Note: the PDK is modified. The flow below ran on IHP SG13G2 with a modified .lib file, in which the cells' delays, pin capacitances and power were randomly rescaled. The results are therefore not those of the original IHP SG13G2. The other PDK files (.lef, .gds, wire RC) are unchanged.

$ cat config.mk
export PLATFORM = ihp-sg13g2
export DESIGN_NAME = word_serdes_reg
export DESIGN_NICKNAME = d
export VERILOG_FILES = /design/src/rtl/word_serdes_reg.sv
export SDC_FILE = /design/constraint.sdc
export NUM_CORES = 1
export LEC_CHECK = 0
export ABC_CLOCK_PERIOD_IN_PS = 800
export BUFFER_PORTS_ARGS = -buffer_cell sg13g2_buf_2
export CORE_UTILIZATION = 46
export DETAILED_ROUTE_END_ITERATION = 10
export LIB_FILES = /design/modified/sg13g2_stdcell_typ_1p20V_25C.lib
export PLACE_DENSITY = 0.8
export RECOVER_POWER = 25
export SLEW_MARGIN = 20
export SYNTH_ARGS = -nofsm -noshare
export SYNTH_HDL_FRONTEND = slang
export SYNTH_SLANG_ARGS = --single-unit
export TNS_END_PERCENT = 10
$ cat constraint.sdc
create_clock -name clk -period 0.8 [get_ports clk]
set_input_delay 0.16 -clock clk [delete_from_list [all_inputs] [get_ports clk]]
set_output_delay 0.16 -clock clk [all_outputs]
set_load 0.05 [all_outputs]
$ cat src/rtl/word_serdes_reg.sv
// word_serdes_reg: byte-serial <-> word-parallel register.
// Assembles a BYTES-byte word from an 8-bit serial bus and streams a
// parallel-loaded word back out, one byte per shift_out command. Byte order
// (LSB-first or MSB-first) is latched at each word boundary.
//
// Command semantics: load, shift_in and shift_out are single-cycle strobes
// acting on the rising edge they are high for. At most one may be high per
// cycle. serial_out is valid whenever out_empty is low, and the consumer takes
// it on the same edge that sees shift_out high (shift_out acts as "ready").
// Any illegal command combination raises error combinationally and that
// cycle leaves all state untouched.
module word_serdes_reg #(
   parameter  int BYTES = 2,
   localparam int W     = 8 * BYTES,
   localparam int CW    = $clog2(BYTES + 1)
) (
   input  logic          clk,
   input  logic          rst,
   input  logic          load,
   input  logic          shift_in,
   input  logic          shift_out,
   input  logic          msb_first,
   input  logic [7:0]    serial_in,
   input  logic [W-1:0]  prll_in,
   output logic [W-1:0]  prll_out,
   output logic [7:0]    serial_out,
   output logic [CW-1:0] in_count,
   output logic [CW-1:0] out_rem,
   output logic          word_valid,
   output logic          out_empty,
   output logic          error
);

   localparam logic [CW-1:0] BYTES_C = CW'(BYTES);
   localparam logic [CW-1:0] ONE_C   = CW'(1);

   logic [W-1:0]  data;
   logic [CW-1:0] in_count_q;
   logic [CW-1:0] out_rem_q;
   logic          mode_q;

   logic          multi_cmd;
   logic          word_boundary;
   logic          mode_eff;
   logic [W-1:0]  shifted;
   int            pos;

   // Illegal-command detection and the byte order that applies to an incoming byte
   always_comb begin
      multi_cmd     = (load & shift_in) | (load & shift_out) | (shift_in & shift_out);
      error         = multi_cmd | (shift_out & (out_rem_q == '0));
      // A new word starts from an empty or a completed word; only then is msb_first honoured
      word_boundary = (in_count_q == '0) || (in_count_q == BYTES_C);
      mode_eff      = word_boundary ? msb_first : mode_q;
   end

   // State register: reset, then exactly one legal command or hold
   always_ff @(posedge clk) begin
      if (rst) begin
         data       <= '0;
         in_count_q <= '0;
         out_rem_q  <= '0;
         mode_q     <= 1'b0;
      end else if (!error) begin
         if (load) begin
            data       <= prll_in;
            out_rem_q  <= BYTES_C;
            in_count_q <= '0;
            mode_q     <= msb_first;
         end else if (shift_in) begin
            mode_q     <= mode_eff;
            if (mode_eff)
               data <= {data[W-9:0], serial_in};
            else
               data <= {serial_in, data[W-1:8]};
            in_count_q <= (in_count_q == BYTES_C) ? ONE_C : in_count_q + ONE_C;
            // Receiving abandons any transmission still in progress
            out_rem_q  <= '0;
         end else if (shift_out) begin
            // Transmission is non-destructive: only the remaining count moves
            out_rem_q  <= out_rem_q - ONE_C;
         end
      end
   end

   // Select the current outgoing byte from the held word
   always_comb begin
      pos        = 0;
      shifted    = '0;
      serial_out = 8'h00;
      if (out_rem_q != '0) begin
         // MSB-first sends byte BYTES-1-k, which equals out_rem-1; LSB-first sends byte k
         if (mode_q)
            pos = int'(out_rem_q) - 1;
         else
            pos = BYTES - int'(out_rem_q);
         shifted    = data >> (8 * pos);
         serial_out = shifted[7:0];
      end
   end

   // Status outputs
   always_comb begin
      prll_out   = data;
      in_count   = in_count_q;
      out_rem    = out_rem_q;
      word_valid = (in_count_q == BYTES_C);
      out_empty  = (out_rem_q == '0);
   end

endmodule

$ cat ihp-sg13g2_excerpts/config.mk
# Some lines of ihp-sg13g2/config.mk
# A value set with ?= is a default, which the design's own settings replace.
export DONT_USE_CELLS += \
sg13g2_lgcp_1 \
sg13g2_sighold \
sg13g2_slgcp_1 \
sg13g2_dfrbp_2
export IO_PLACER_V ?= Metal2
export IO_PLACER_H ?= Metal3
export CORE_MARGIN ?= 17.5
export PLACE_DENSITY ?= 0.65
export MIN_ROUTING_LAYER    ?= Metal2
export MAX_ROUTING_LAYER    ?= Metal5
$ cat ihp-sg13g2_excerpts/tech.lef
# Some lines of ihp-sg13g2/lef/sg13g2_tech.lef
LAYER Metal2
  TYPE ROUTING ;
  DIRECTION VERTICAL ;
  PITCH 0.48 ;
  WIDTH 0.20 ;
END Metal2
LAYER Metal3
  TYPE ROUTING ;
  DIRECTION HORIZONTAL ;
  PITCH 0.42 ;
  WIDTH 0.20 ;
END Metal3
LAYER Metal4
  TYPE ROUTING ;
  DIRECTION VERTICAL ;
  PITCH 0.48 ;
  WIDTH 0.20 ;
END Metal4
LAYER Metal5
  TYPE ROUTING ;
  DIRECTION HORIZONTAL ;
  PITCH 0.42 ;
  WIDTH 0.20 ;
END Metal5
# Some lines of ihp-sg13g2/lef/sg13g2_stdcell.lef
SITE CoreSite
  CLASS CORE ;
  SIZE 0.48 BY 3.78 ;
END CoreSite
$ cat ihp-sg13g2_excerpts/setRC.tcl
# Some lines of ihp-sg13g2/setRC.tcl
# kohm/um and pF/um, for estimates until the routed wires are extracted.
set_layer_rc -layer Metal2 -resistance 2.53519E-03 -capacitance 1.69121E-04
set_layer_rc -layer Metal3 -resistance 1.54329E-03 -capacitance 1.82832E-04
set_layer_rc -layer Metal4 -resistance 6.31424E-04 -capacitance 1.66454E-04
set_layer_rc -layer Metal5 -resistance 6.84051E-04 -capacitance 8.57431E-05
set_wire_rc -signal -resistance 2.07259E-03 -capacitance 1.73072E-04
set_wire_rc -clock -resistance 2.48603E-03 -capacitance 1.44812E-04
$ cat ihp-sg13g2_excerpts/modified/cells.lib
/* modified .lib: these are not the original PDK's values */
/* An excerpt, not the whole library; the values are the modified ones that the flow read. It holds,
   for a selection of cell families, the type with the most instances after synthesis (run 1). It
   also covers part of the worst setup path after layout (run 1). Delay tables are given for some
   arcs of that path, cut to the rows and columns near its slews and loads. Of an arc's conditions,
   only those that set its delay on the path are kept. The other tables are samples, cut to their
   first index points. Other cells, attributes and tables are omitted. */
/* /design/modified/sg13g2_stdcell_typ_1p20V_25C.lib (modified) */
library (sg13g2_stdcell_typ_1p20V_25C) {
  delay_model : table_lookup;
  capacitive_load_unit (1,pf);
  leakage_power_unit : "1pW";
  time_unit : "1ns";
  voltage_unit : "1V";
  nom_voltage : 1.2;
  power_lut_template (POWER_7x7ds1) {
    variable_1 : input_transition_time;
    variable_2 : total_output_net_capacitance;
  }
  lu_table_template (TIMING_DELAY_7x7ds1) {
    variable_1 : input_net_transition;
    variable_2 : total_output_net_capacitance;
  }
  power_lut_template (passive_POWER_7x1ds1) {
    variable_1 : input_transition_time;
  }
  cell (sg13g2_a22oi_1) {
    area : 10.8486;
    cell_leakage_power : 115.258;
    pin (Y) {
      direction : "output";
      function : "!((A1*A2)+(B1*B2))";
      max_capacitance : 0.3;
      timing () {
        related_pin : "B1";
        timing_sense : negative_unate;
        timing_type : combinational;
        when : "(A1 * !A2)";
        cell_fall (TIMING_DELAY_7x7ds1) {
          index_1 ("0.0186, 0.0966");
          index_2 ("0.001, 0.0234");
          values ( \
            "0.0314316, 0.106018", \
            "0.0520591, 0.13582" \
          );
        }
      }
    }
    pin (A1) {
      direction : "input";
      capacitance : 0.00220356;
      rise_capacitance : 0.0021872;
      fall_capacitance : 0.00221992;
    }
    pin (A2) {
      direction : "input";
      capacitance : 0.00219794;
      rise_capacitance : 0.00223441;
      fall_capacitance : 0.00216147;
    }
    pin (B1) {
      direction : "input";
      capacitance : 0.00215689;
      rise_capacitance : 0.00225429;
      fall_capacitance : 0.0020595;
    }
    pin (B2) {
      direction : "input";
      capacitance : 0.00214093;
      rise_capacitance : 0.00218594;
      fall_capacitance : 0.00209592;
    }
  }
  cell (sg13g2_and2_1) {
    area : 9.072;
    cell_leakage_power : 79.8138;
    pin (X) {
      direction : "output";
      function : "(A*B)";
      max_capacitance : 0.3;
      timing () {
        related_pin : "A";
        timing_sense : positive_unate;
        timing_type : combinational;
        cell_rise (TIMING_DELAY_7x7ds1) {
          index_1 ("0.0186, 0.0966");
          index_2 ("0.001, 0.0234");
          values ( \
            "0.0696124, 0.141836", \
            "0.103412, 0.176657" \
          );
        }
      }
    }
    pin (A) {
      direction : "input";
      capacitance : 0.00249171;
      rise_capacitance : 0.00249348;
      fall_capacitance : 0.00248993;
    }
    pin (B) {
      direction : "input";
      capacitance : 0.0024854;
      rise_capacitance : 0.00253771;
      fall_capacitance : 0.00243309;
    }
  }
  cell (sg13g2_buf_8) {
    area : 23.5872;
    cell_leakage_power : 367.126;
    pin (X) {
      direction : "output";
      function : "A";
      max_capacitance : 2.4;
      timing () {
        related_pin : "A";
        timing_sense : positive_unate;
        timing_type : combinational;
        cell_rise (TIMING_DELAY_7x7ds1) {
          index_1 ("0.0186, 0.0966");
          index_2 ("0.001, 0.1872");
          values ( \
            "0.054753, 0.126137", \
            "0.0918049, 0.164341" \
          );
        }
      }
    }
    pin (A) {
      direction : "input";
      capacitance : 0.00676697;
      rise_capacitance : 0.00687999;
      fall_capacitance : 0.00665395;
    }
  }
  cell (sg13g2_dfrbpq_1) {
    area : 48.9888;
    cell_leakage_power : 270.573;
    pin (Q) {
      direction : "output";
      function : "IQ";
      max_capacitance : 0.3;
    }
    pin (CLK) {
      direction : "input";
      capacitance : 0.00188338;
      rise_capacitance : 0.00201916;
      fall_capacitance : 0.00172498;
      internal_power () {
        rise_power (passive_POWER_7x1ds1) {
          index_1 ("0.0186, 0.0966, 0.174");
          values ( \
            "0.013919, 0.0134322, 0.0134655" \
          );
        }
      }
    }
    pin (D) {
      direction : "input";
      capacitance : 0.000965342;
      rise_capacitance : 0.00095848;
      fall_capacitance : 0.00097221;
    }
    pin (RESET_B) {
      direction : "input";
      capacitance : 0.00345893;
      rise_capacitance : 0.00346568;
      fall_capacitance : 0.0034533;
    }
    ff (IQ,IQN) {
      clear : "RESET_B'";
      clocked_on : "CLK";
      next_state : "D";
    }
  }
  cell (sg13g2_dfrbpq_2) {
    area : 50.8032;
    pin (Q) {
      direction : "output";
      function : "IQ";
      max_capacitance : 0.6;
      timing () {
        related_pin : "CLK";
        timing_sense : non_unate;
        timing_type : rising_edge;
        cell_fall (TIMING_DELAY_7x7ds1) {
          index_1 ("0.0186, 0.0966");
          index_2 ("0.001, 0.0468");
          values ( \
            "0.168464, 0.231461", \
            "0.206417, 0.269341" \
          );
        }
      }
    }
    pin (CLK) {
      direction : "input";
      capacitance : 0.00188976;
      rise_capacitance : 0.00202577;
      fall_capacitance : 0.00173108;
    }
    pin (D) {
      direction : "input";
      capacitance : 0.00096783;
      rise_capacitance : 0.000961064;
      fall_capacitance : 0.000974603;
    }
    pin (RESET_B) {
      direction : "input";
      capacitance : 0.00348889;
      rise_capacitance : 0.00349593;
      fall_capacitance : 0.00348302;
    }
    ff (IQ,IQN) {
      clear : "RESET_B'";
      clocked_on : "CLK";
      next_state : "D";
    }
  }
  cell (sg13g2_inv_1) {
    area : 5.4432;
    cell_leakage_power : 28.3514;
    pin (Y) {
      direction : "output";
      function : "!(A)";
      max_capacitance : 0.3;
      timing () {
        related_pin : "A";
        timing_sense : negative_unate;
        timing_type : combinational;
        cell_rise (TIMING_DELAY_7x7ds1) {
          index_1 ("0.0186, 0.0966, 0.174");
          index_2 ("0.001, 0.0234, 0.039");
          values ( \
            "0.0176856, 0.0730113, 0.110198", \
            "0.0342567, 0.109546, 0.148214", \
            "0.042535, 0.138486, 0.181664" \
          );
        }
      }
    }
    pin (A) {
      direction : "input";
      capacitance : 0.00223661;
      rise_capacitance : 0.00227698;
      fall_capacitance : 0.00219625;
    }
  }
  cell (sg13g2_mux2_1) {
    area : 18.144;
    cell_leakage_power : 113.316;
    pin (X) {
      direction : "output";
      function : "(!S*A0)+(S*A1)";
      max_capacitance : 0.3;
      timing () {
        related_pin : "A0";
        timing_sense : positive_unate;
        timing_type : combinational;
        cell_rise (TIMING_DELAY_7x7ds1) {
          index_1 ("0.0186, 0.0966, 0.174");
          index_2 ("0.001, 0.0234");
          values ( \
            "0.0552114, 0.104564", \
            "0.0800298, 0.129615", \
            "0.0969185, 0.147128" \
          );
        }
      }
      internal_power () {
        related_pin : "S";
        rise_power (POWER_7x7ds1) {
          index_1 ("0.0186, 0.0966, 0.174");
          index_2 ("0.001, 0.0234");
          values ( \
            "0.00626297, 0.00652559", \
            "0.00619995, 0.00644924", \
            "0.00617842, 0.00637886" \
          );
        }
      }
    }
    pin (A0) {
      direction : "input";
      capacitance : 0.00219663;
      rise_capacitance : 0.00223018;
      fall_capacitance : 0.00216308;
    }
    pin (A1) {
      direction : "input";
      capacitance : 0.00227884;
      rise_capacitance : 0.00231225;
      fall_capacitance : 0.00224543;
    }
    pin (S) {
      direction : "input";
      capacitance : 0.00398974;
      rise_capacitance : 0.00402631;
      fall_capacitance : 0.00395318;
    }
  }
  cell (sg13g2_nand2_1) {
    area : 7.2576;
    cell_leakage_power : 45.4975;
    pin (Y) {
      direction : "output";
      function : "!(A*B)";
      max_capacitance : 0.3;
    }
    pin (A) {
      direction : "input";
      capacitance : 0.00210673;
      rise_capacitance : 0.00213718;
      fall_capacitance : 0.00207628;
    }
    pin (B) {
      direction : "input";
      capacitance : 0.00217403;
      rise_capacitance : 0.0022601;
      fall_capacitance : 0.00208795;
    }
  }
  cell (sg13g2_nand2b_1) {
    area : 9.072;
    pin (Y) {
      direction : "output";
      function : "!(!A_N*B)";
      max_capacitance : 0.3;
      timing () {
        related_pin : "A_N";
        timing_sense : positive_unate;
        timing_type : combinational;
        cell_fall (TIMING_DELAY_7x7ds1) {
          index_1 ("0.0186, 0.0966, 0.174");
          index_2 ("0.001, 0.0234");
          values ( \
            "0.0632768, 0.160273", \
            "0.0958067, 0.193402", \
            "0.115988, 0.213884" \
          );
        }
      }
    }
    pin (A_N) {
      direction : "input";
      capacitance : 0.00163679;
      rise_capacitance : 0.00165863;
      fall_capacitance : 0.00161495;
    }
    pin (B) {
      direction : "input";
      capacitance : 0.00220852;
      rise_capacitance : 0.00229491;
      fall_capacitance : 0.00212214;
    }
  }
  cell (sg13g2_nor2_1) {
    area : 7.2576;
    cell_leakage_power : 45.6079;
    pin (Y) {
      direction : "output";
      function : "!(A+B)";
      max_capacitance : 0.3;
      timing () {
        related_pin : "A";
        timing_sense : negative_unate;
        timing_type : combinational;
        cell_rise (TIMING_DELAY_7x7ds1) {
          index_1 ("0.0186, 0.0966, 0.174");
          index_2 ("0.001, 0.0234");
          values ( \
            "0.0247493, 0.102021", \
            "0.0387103, 0.120384", \
            "0.0462961, 0.136406" \
          );
        }
      }
    }
    pin (A) {
      direction : "input";
      capacitance : 0.00301027;
      rise_capacitance : 0.00298206;
      fall_capacitance : 0.00303849;
    }
    pin (B) {
      direction : "input";
      capacitance : 0.00288987;
      rise_capacitance : 0.00296284;
      fall_capacitance : 0.00281689;
    }
  }
  cell (sg13g2_o21ai_1) {
    area : 9.072;
    cell_leakage_power : 68.3856;
    pin (Y) {
      direction : "output";
      function : "!((A1+A2)*B1)";
      max_capacitance : 0.3;
      timing () {
        related_pin : "A2";
        timing_sense : negative_unate;
        timing_type : combinational;
        cell_rise (TIMING_DELAY_7x7ds1) {
          index_1 ("0.0186, 0.0966, 0.174");
          index_2 ("0.001, 0.0234");
          values ( \
            "0.0391841, 0.144964", \
            "0.0588913, 0.168835", \
            "0.0727231, 0.192153" \
          );
        }
      }
      internal_power () {
        related_pin : "B1";
        rise_power (POWER_7x7ds1) {
          index_1 ("0.0186, 0.0966, 0.174");
          index_2 ("0.001, 0.0234, 0.039");
          values ( \
            "0.00146722, 0.00191215, 0.00190555", \
            "0.00133435, 0.00170767, 0.00174143", \
            "0.00146281, 0.00158234, 0.00170048" \
          );
        }
      }
    }
    pin (A1) {
      direction : "input";
      capacitance : 0.00259609;
      rise_capacitance : 0.00266742;
      fall_capacitance : 0.00252477;
    }
    pin (A2) {
      direction : "input";
      capacitance : 0.00257226;
      rise_capacitance : 0.00271621;
      fall_capacitance : 0.00242832;
    }
    pin (B1) {
      direction : "input";
      capacitance : 0.00247142;
      rise_capacitance : 0.00254071;
      fall_capacitance : 0.00240212;
    }
  }
  cell (sg13g2_or3_1) {
    area : 12.7008;
    cell_leakage_power : 90.223;
    pin (X) {
      direction : "output";
      function : "(A+B+C)";
      max_capacitance : 0.3;
      timing () {
        related_pin : "A";
        timing_sense : positive_unate;
        timing_type : combinational;
        cell_rise (TIMING_DELAY_7x7ds1) {
          index_1 ("0.0186, 0.0966, 0.174");
          index_2 ("0.001, 0.0234, 0.039");
          values ( \
            "0.045835, 0.0938599, 0.124894", \
            "0.0748638, 0.123169, 0.154174", \
            "0.0945997, 0.14368, 0.174659" \
          );
        }
      }
    }
    pin (A) {
      direction : "input";
      capacitance : 0.00186785;
      rise_capacitance : 0.00187546;
      fall_capacitance : 0.00186024;
    }
    pin (B) {
      direction : "input";
      capacitance : 0.00181989;
      rise_capacitance : 0.00184635;
      fall_capacitance : 0.00179343;
    }
    pin (C) {
      direction : "input";
      capacitance : 0.00173022;
      rise_capacitance : 0.00179956;
      fall_capacitance : 0.00166088;
    }
  }
  cell (sg13g2_tiehi) {
    area : 7.2576;
    cell_leakage_power : 50.5175;
    pin (L_HI) {
      direction : "output";
      function : "1";
    }
  }
  cell (sg13g2_xor2_1) {
    area : 14.5152;
    cell_leakage_power : 153.398;
    pin (X) {
      direction : "output";
      function : "(A^B)";
      max_capacitance : 0.3;
      timing () {
        related_pin : "A";
        timing_sense : non_unate;
        timing_type : combinational;
        cell_rise (TIMING_DELAY_7x7ds1) {
          index_1 ("0.0186, 0.0966, 0.174");
          index_2 ("0.001, 0.0234, 0.039");
          values ( \
            "0.046981, 0.152534, 0.224826", \
            "0.0698717, 0.179014, 0.251542", \
            "0.08388, 0.201304, 0.274439" \
          );
        }
      }
    }
    pin (A) {
      direction : "input";
      capacitance : 0.00574527;
      rise_capacitance : 0.00581365;
      fall_capacitance : 0.00567688;
    }
    pin (B) {
      direction : "input";
      capacitance : 0.00513561;
      rise_capacitance : 0.00521677;
      fall_capacitance : 0.00505445;
    }
  }
}
# results with the modified .lib
---- Use of the excerpt's cells after synthesis (run 1) ----
instances and area
  library cell      count  area of all instances (um2)
  o21ai_1           39     353.8
  mux2_1            22     399.2
  dfrbpq_1          21     1,028.8
  nor2_1            21     152.4
  nand2_1           17     123.4
  a22oi_1           12     130.2
  inv_1             11     59.9
  nand2b_1          7      63.5
  buf_8             5      117.9
  and2_1            2      18.1
  xor2_1            1      14.5
  or3_1             1      12.7
  tiehi             1      7.3
  other types (10)  24     264.9
  total             184    2,746.5

---- Slew, load and delay along the final worst setup path (run 1) ----
Loads are pin plus wire capacitance. Wire resistance can move a delay away from a plain table lookup.
start of the path
  path type ............................... register to output
  launch clock arrival .................... 0.1788 ns
arc by arc
  library cell  arc     edges       input wire delay (ns)  input transition (ns)  fanout  load (pF)  cell delay (ns)
  dfrbpq_2      CLK->Q  rise->fall  0.0000                 0.0375                 6       0.0203     0.2041
  nand2b_1      A_N->Y  fall->fall  0.0002                 0.0441                 1       0.0049     0.0909
  o21ai_1       A2->Y   fall->rise  0.0000                 0.0452                 2       0.0061     0.0703
  buf_2         A->X    rise->rise  0.0000                 0.0644                 4       0.0217     0.1077
  a22oi_1       B1->Y   rise->fall  0.0004                 0.0539                 1       0.0047     0.0536
  inv_1         A->Y    fall->rise  0.0000                 0.0491                 1       0.0089     0.0464
  buf_8         A->X    rise->rise  0.0001                 0.0412                 1       0.0518     0.0848
end of the path
  data arrival time ....................... 0.8378 ns
  required time ........................... 0.6400 ns
  path slack .............................. -0.1978 ns

# results with the modified .lib
==> impl_metrics.tcl, run 1 <==
set metrics [dict create \
    required_ps 640 \
    crit_type "reg -> out" \
    nFillCells 310 \
    yosysSeqAreaShare_pct 37.5 \
    cts.root.buffer_cell "buf_4" \
    finalMaxSlewViolations 0 \
    grt.overflow.total 0 \
    holdWs_ps 113 \
    final_cell_mix "buf_2 (61), o21ai_1 (39), mux2_1 (21), tiehi (21), nor2_1 (20)" \
    grt_pass1_wl_mm 9.83 \
    first_global_vias 1492 \
    vias 1528 \
    min_period_ps 998 \
    hp-class "in -> reg" \
    status "complete, but fails checks" \
    end_kind "output port" \
    fin_util_pct 65.2 \
    rows 20 \
    dpl.hpwl_mm 5.04 \
    clock_path_buffers 2 \
    avgSynthCellArea_um2 14.9 \
    die-area_um2 12600 \
    max_stage_delay_ps 200 \
    routed_wl_mm 6.39 \
    area_delta_synth_final_pct 37.8 \
    diodes 0 \
    yosys.area_share.simple_pct 16.8 \
    p_leak_uw 0.115 \
    path_clk_slew_ps 40 \
    cts_buffers 5 \
    cts_max_level 2 \
    holdBufCountCts 0 \
    synth_comb_area_leader "compound AO/OA/AOI/OAI gates" \
    grt_start_max_net_pins 9 \
    worst_pin_slew_ps 121 \
    start_util_pct 47.3 \
    path_max_fanout 6 \
    syn_area_um2 2750 \
    cts_tree "built" \
    num-nets-final 316 \
    cp_cell_sequence "nand2b_1, o21ai_1, buf_2, a22oi_1, inv_1, buf_8" \
    clock_latency_ps 180 \
    total_power_uw 2900 \
    relSlewSlack_pct 95.2 \
    drive_gt1_share_pct 32.1 \
    setup-violations-final 26 \
    mostFrequentLayoutCell "buf_2" \
    drt_iter0_markers 100 \
    worst_ep_arrival_time_ps 840 \
    routed_via_density 5.32 \
    cts_sinks 21 \
    worst_slack_ps -198 \
    firstDrtPassIters 4 \
    synthMuxAreaShare_pct 14.5 \
    final_antenna_net_count 0 \
    io_pins 61 \
    die_h_um 112 \
    tap_cells 0 \
    route.detailed.drc 0 \
    yosys_warnings 1 \
    ys_dominant_reg_cell "dfrbpq_1" \
    violations "setup timing" \
    fmax_ghz 1.00 \
    grt_antenna_before_repair 0 \
    numPortBuffers 60 \
    syn_inst 184 \
    grt_usage_pct 7.10 \
    gp_congestion 0.522 \
    synth_xor_area_share_pct 0.528 \
    die_x_um 112 \
    ys_types 23 \
    grt_setup_unrepaired "yes" \
    wl_per_cell_um 22.3 \
    ys_seq_elements 21 \
    drv_fanout 0 \
    core_area_um2 5810 \
    skew_ps 1.33 \
    power.density_cell_area_nw_per_um2 766 \
    cap_violations 0 \
    fin_crit_sh_pct 125 \
    synth_compound_area_share_pct 19.3 \
    hold_viol 0 \
    critPathSlowestCell "dfrbpq_2" \
    vdd_drop_max_mv 7.59 \
    startpoint_type "flip-flop" \
]
through the flow:
step / std cells / instance area, um2 / setup slack (ps) / TNS (ps)
after global routing: 287 / 3780 / -279 / -3790
after CTS: 287 / 3720 / -197 / -2410
after floorplan: 204 / 2940 / -137 / -2320
after global placement: 275 / 3420 / -88.4 / -509
final: 287 / 3780 / -198 / -2100
after detailed placement: 275 / 3420 / -143 / -1520
where the power goes:
part	total (uW)	internal [uW]	switching [uW]
Sequential	1920	1890	34.3
Clock	486	288	198
Combinational	491	216	275
synth_stat cells, drive strengths merged, types with 2 or more instances:
cell type | instances | area share, %
o21ai | 39 | 13
mux2 | 22 | 15
dfrbpq | 21 | 37
nor2 | 21 | 5.5
nand2 | 17 | 4.5
buf | 16 | 8.9
a22oi | 12 | 4.7
inv | 11 | 2.2
nand2b | 7 | 2.3
nor2b | 4 | 1.3
a21oi | 3 | 1.2
and2 | 2 | 0.66
nand3b | 2 | 0.92
nor4 | 2 | 0.79
worst max-delay path: cells and delay by family, from the launching register on:
kind,cells,cell delay [ps]
compound gates,2,120
buf+inv,3,240
flops,1,200
simple gates,1,90
area by class of cell:
class / instances / area [um2] / share of cell area, %
Multi-Input combinational cell: 135 / 1410 / 37.3
Sequential cell: 21 / 1030 / 27.3
Timing Repair Buffer: 91 / 1020 / 27.0
Tie cell: 21 / 152 / 4.03
Clock buffer: 8 / 99.8 / 2.64
Inverter: 11 / 65.3 / 1.73
kinds of logic after synthesis:
group                  after synthesis
AO/OA/AOI/OAI                       55
XOR/XNOR                             1
buffers and inverters               27
flip-flops                          21
multiplexers                        22
other                                1
AND/OR/NAND/NOR                     57
registers in the layout, indices dropped and copies added (netlist names):
| signal | cells |
|---|---|
| mode_q | 1 |
| out_rem | 2 |
| in_count | 2 |
| prll_out | 16 |
timing repair:
action	CTS	global route
gates cloned	0	0
endpoints found under the hold margin	0	0
pin swaps	15	3
setup buffers	4	0
endpoints found under the setup margin	30	30
gates resized for setup	26	15
worst paths after layout:
path / slack [ps] / startpoint / end / cells past startpoint
min reg2reg: 290 / prll_out[10] / prll_out[10] / 2
max reg2reg: -60 / mode_q / prll_out[0] / 7
min: 110 / rst / in_count[0] / 2
max: -200 / mode_q / serial_out[3] / 6
metal layers:
| layer | up-vias | GRT usage, % | wire length [um] |
|---|---|---|---|
| Metal1 | 828 | - | - |
| Metal2 | 649 | 18.5 | 3510 |
| Metal3 | 51 | 10.9 | 2660 |
| Metal4 | 0 | 0 | 225 |
| Metal5 | - | 0 | 0 |
Power figures use the tool's default switching activity.
==> inputs of run 2 (changes only) <==
- CELL_PAD_IN_SITES_DETAIL_PLACEMENT: unset -> 0
- CELL_PAD_IN_SITES_GLOBAL_PLACEMENT: unset -> 1
- CORE_UTILIZATION: 46 -> 35
# results with the modified .lib
==> impl_metrics.tcl, run 2 (same netlist as run 1, synthesis figures left out) <==
set metrics [dict create \
    dpl.hpwl_mm 5.11 \
    worst_slack_ps -177 \
    grt_setup_unrepaired "yes" \
    finalMaxSlewViolations 0 \
    holdWs_ps 109 \
    io_pins 61 \
    cts_max_level 2 \
    min_from "rst" \
    start_util_pct 35.8 \
    critPathLaunch "mode_q" \
    holdBufCountCts 0 \
    vdd_drop_max_mv 4.72 \
    fin_crit_sh_pct 122 \
    skew_ps 2.15 \
    first_global_vias 1515 \
    required_ps 640 \
    reg2regPathDepth 6 \
    p_leak_uw 0.213 \
    dr_wl_metal4_um 113 \
    routed_via_density 5.10 \
    route.detailed.drc 0 \
    area_delta_synth_final_pct 35.1 \
    r2r-end "prll_out[10]" \
    timing.rr.start "mode_q" \
    r2r_slack_ps -30 \
    power.density_cell_area_nw_per_um2 777 \
    hp-class "in -> reg" \
    gp_congestion 0.533 \
    routed_wl_mm 6.39 \
    tap_cells 0 \
    relSlewSlack_pct 93.6 \
    path_clk_slew_ps 40 \
    worst_pin_slew_ps 160 \
    cts_sinks 21 \
    cts_buffers 5 \
    mostFrequentLayoutCell "buf_2" \
    final_cell_mix "buf_2 (63), o21ai_1 (39), mux2_1 (22)" \
    violations "setup timing" \
    end_kind "output port" \
    highest_layer "Metal4" \
    grt_antenna_before_repair 0 \
    setup-violations-final 27 \
    hold_viol 0 \
    dp_slack_ps -116 \
    grt_usage_pct 5.65 \
    die_x_um 124 \
    diodes 0 \
    vias 1453 \
    startpoint_type "flip-flop" \
    drive_gt1_share_pct 32.3 \
    grt_pass1_wl_mm 9.77 \
    rows 23 \
    die-area_um2 15300 \
    clock_latency_ps 180 \
    path_max_fanout 5 \
    worst_ep_arrival_time_ps 820 \
    clock_path_buffers 2 \
    wl_metal2_mm 3.70 \
    grt.overflow.total 0 \
    fin_util_pct 48.3 \
    wl_per_cell_um 22.4 \
    hold_path_depth 2 \
    crit_type "reg -> out" \
    fmax_ghz 1.02 \
    largest_reg_flops 16 \
    drv_fanout 0 \
    drt_iter0_markers 54 \
    cap_violations 0 \
    total_power_uw 2880 \
    cts_tree "built" \
    firstDrtPassIters 4 \
    core_area_um2 7680 \
    final_antenna_net_count 0 \
    cts.root.buffer_cell "buf_4" \
    status "complete, but fails checks" \
    worstHoldEndpoint "in_count[1]" \
    num-nets-final 314 \
    min_period_ps 977 \
    grt_start_max_net_pins 9 \
    die_h_um 124 \
    metal3RoutedLength_mm 2.58 \
    numPortBuffers 60 \
]
==> run 2: cell count changes in the layout (fill, tap and decap cells not counted), sizes merged <==
cell,change
buf,-2
==> run 2: timing repair <==
action / in CTS / in global routing
gates resized for setup: 27 / 6
setup endpoints to repair: 30 / 30
setup buffers: 2 / 0
pin swaps: 6 / 1
==> run 2: worst max path at each step <==
stage                          endpoint  slack [ps]  depth (start not counted)
after floorplan                   error        -140                          4
after global placement     prll_out[13]         -80                          6
after detailed placement  serial_out[2]        -120                          5
after CTS                 serial_out[7]        -190                          6
after global routing      serial_out[3]        -260                          6
final                     serial_out[6]        -180                          6
==> run 2: layer usage <==
metal / global-route usage (%) / up-vias
Metal1: - / 826
Metal2: 15.0 / 600
Metal3: 8.44 / 27
Metal4: 0 / 0
Metal5: 0 / -
==> run 2: through the flow <==
stage / instance area, um2 / cells / TNS (ps)
after detailed placement: 3420 / 275 / -2150
final: 3710 / 285 / -1870
after global placement: 3420 / 275 / -1500
after floorplan: 2940 / 204 / -2320
after global routing: 3710 / 285 / -3480
after CTS: 3690 / 285 / -2050
==> run 2: layout make-up <==
class                           instances  area, um2
Fill cell                             495       3970
Timing Repair Buffer                   89        945
Tie cell                               21        152
Multi-Input combinational cell        135       1410
Inverter                               11       70.8
Sequential cell                        21       1030
Clock buffer                            8       99.8
==> run 2: worst max-delay path, cell delays in order (launching register included) <==
cell and delay (ps):
dfrbpq_2 200, nand2b_1 80, o21ai_1 70, buf_2 100, a22oi_1 50, inv_1 40
buf_8 80
==> run 2: report_power, final <==
group | internal (uW) | switching (uW)
clock network | 289 | 206
registers | 1890 | 32.8
logic | 200 | 271
==> inputs of run 3 (changes only) <==
- ABC_AREA: unset -> 0
- ABC_CLOCK_PERIOD_IN_PS: 800 -> 900
- CORE_UTILIZATION: 35 -> 39
- PLACE_DENSITY: 0.8 -> 0.85
- clock period: 0.8 -> 0.9 ns (I/O delays scaled with it)
# results with the modified .lib
==> impl_metrics.tcl, run 3 (same netlist as run 1, synthesis figures left out) <==
set metrics [dict create \
    p_leak_uw 0.162 \
    cp_cell_sequence "nand2b_1, o21ai_1, buf_2, a22oi_1, inv_1, buf_8" \
    critPathLaunch "mode_q" \
    drive_gt1_share_pct 29.8 \
    design_area_um2 3620 \
    grt_pass1_wl_mm 9.67 \
    drt_iter0_markers 99 \
    nFillCells 401 \
    grt_antenna_before_repair 0 \
    hold_viol 0 \
    fmax_ghz 0.984 \
    die_x_um 119 \
    finalMaxSlewViolations 0 \
    switchingPower_uw 456 \
    switching_share_pct 17.8 \
    path_clk_slew_ps 40 \
    area_delta_synth_final_pct 31.7 \
    critPathSlowestCell "dfrbpq_2" \
    dpl.hpwl_mm 5.01 \
    first_global_vias 1519 \
    fin_crit_sh_pct 113 \
    gp_congestion 0.504 \
    worst_slack_ps -117 \
    pwr-share-comb_pct 15.9 \
    clock_path_buffers 2 \
    die_h_um 119 \
    dr_wl_metal4_um 93 \
    end_kind "output port" \
    violations "setup timing" \
    routed_via_density 5.31 \
    vdd_drop_max_mv 5.99 \
    metal3RoutedLength_mm 2.60 \
    r2r_slack_ps 30 \
    hp-class "in -> reg" \
    worst_pin_slew_ps 223 \
    min_period_ps 1020 \
    firstDrtPassIters 4 \
    die-area_um2 14100 \
    hold_path_depth 2 \
    reg2regPathDepth 6 \
    worst_ep_arrival_time_ps 840 \
    grt.overflow.total 0 \
    core_area_um2 6630 \
    cts.root.buffer_cell "buf_4" \
    min_from "rst" \
    total_power_uw 2550 \
    relSlewSlack_pct 91.1 \
    power_frac_clock_pct 17.3 \
    power.density_cell_area_nw_per_um2 706 \
    clock_latency_ps 180 \
    route.detailed.drc 0 \
    grt_usage_pct 6.11 \
    grt_start_max_net_pins 9 \
    cts_tree "built" \
    num-nets-final 311 \
    wl_per_cell_um 22.3 \
    timing.rr.start "mode_q" \
    setup-violations-final 9 \
    mostFrequentLayoutCell "buf_2" \
    required_ps 720 \
    cts_buffers 5 \
    final_antenna_net_count 0 \
    status "complete, but fails checks" \
    rows 21 \
    final_cell_mix "buf_2 (62), o21ai_1 (39), mux2_1 (22)" \
    cap_violations 0 \
    grt_setup_unrepaired "yes" \
    p_int_uw 2100 \
    path_max_fanout 5 \
    io_pins 61 \
    max_stage_delay_ps 200 \
    vias 1498 \
    skew_ps 2.32 \
    largest_reg_flops 16 \
    cts_max_level 2 \
    routed_wl_mm 6.29 \
    start_util_pct 41.4 \
    seqPwrFrac_pct 66.8 \
    crit_type "reg -> out" \
    startpoint_type "flip-flop" \
    holdBufCountCts 0 \
    diodes 0 \
    place_area_um2 3390 \
    worstHoldEndpoint "mode_q" \
    numPortBuffers 60 \
    tap_cells 0 \
    r2r-end "prll_out[10]" \
    drv_fanout 0 \
    wl_metal2_mm 3.60 \
    cts_sinks 21 \
]
-- run 3: final cells by class --
type / count / area (um2) / area share (%)
clock buffers: 8 / 99.8 / 2.76
repair buffers: 86 / 858 / 23.7
multi-input cells: 135 / 1410 / 39.0
tie cells: 21 / 152 / 4.21
inverters: 11 / 63.5 / 1.76
flip-flops and latches: 21 / 1030 / 28.6
-- run 3: per-layer routing --
layer	part of all wire [%]	track usage [%]	vias up
Metal3	41	9.18	24
Metal4	1.5	0	0
Metal1	-	-	818
Metal2	57	16.1	656
Metal5	0	0	-
-- run 3: timing repair --
action,in CTS,in global routing
setup buffers,2,0
pin swaps,4,7
endpoints found under the setup margin,11,25
resized for setup,20,4
-- run 3: metrics by stage --
stage	util [%]	setup slack, ps	setup TNS, ps	hold slack [ps]	instances
after floorplan	-	-56.9	-507	285	204
after global placement	51.1	3.94	0	274	272
after detailed placement	51.1	-7.94	-11.4	278	272
after CTS	54.6	-103	-795	142	282
after global routing	54.6	-180	-1670	153	282
final	54.6	-117	-860	149	282
-- run 3: power by group through the flow --
stage                     Sequential, uW  Clock [uW]  Combinational [uW]
after global routing                1710         495                 444
after floorplan                     1800           0                 214
after global placement              1720           0                 396
final                               1710         442                 407
after CTS                           1710         452                 409
after detailed placement            1720           0                 399
-- run 3: worst max path at each step --
stage                    endpoint  slack [ps]
finish              serial_out[4]        -120
CTS                 serial_out[4]        -100
global route        serial_out[4]        -180
global placement    serial_out[5]           4
detailed placement  serial_out[5]          -8
floorplan                   error         -60
-- run 3: worst max-delay path: cells and delay by family (launching register included) --
family	cells	cell delay, ps
buffers and inverters	3	230
AO/OA/AOI/OAI	2	130
flip-flops	1	200
AND/OR/NAND/NOR	1	90
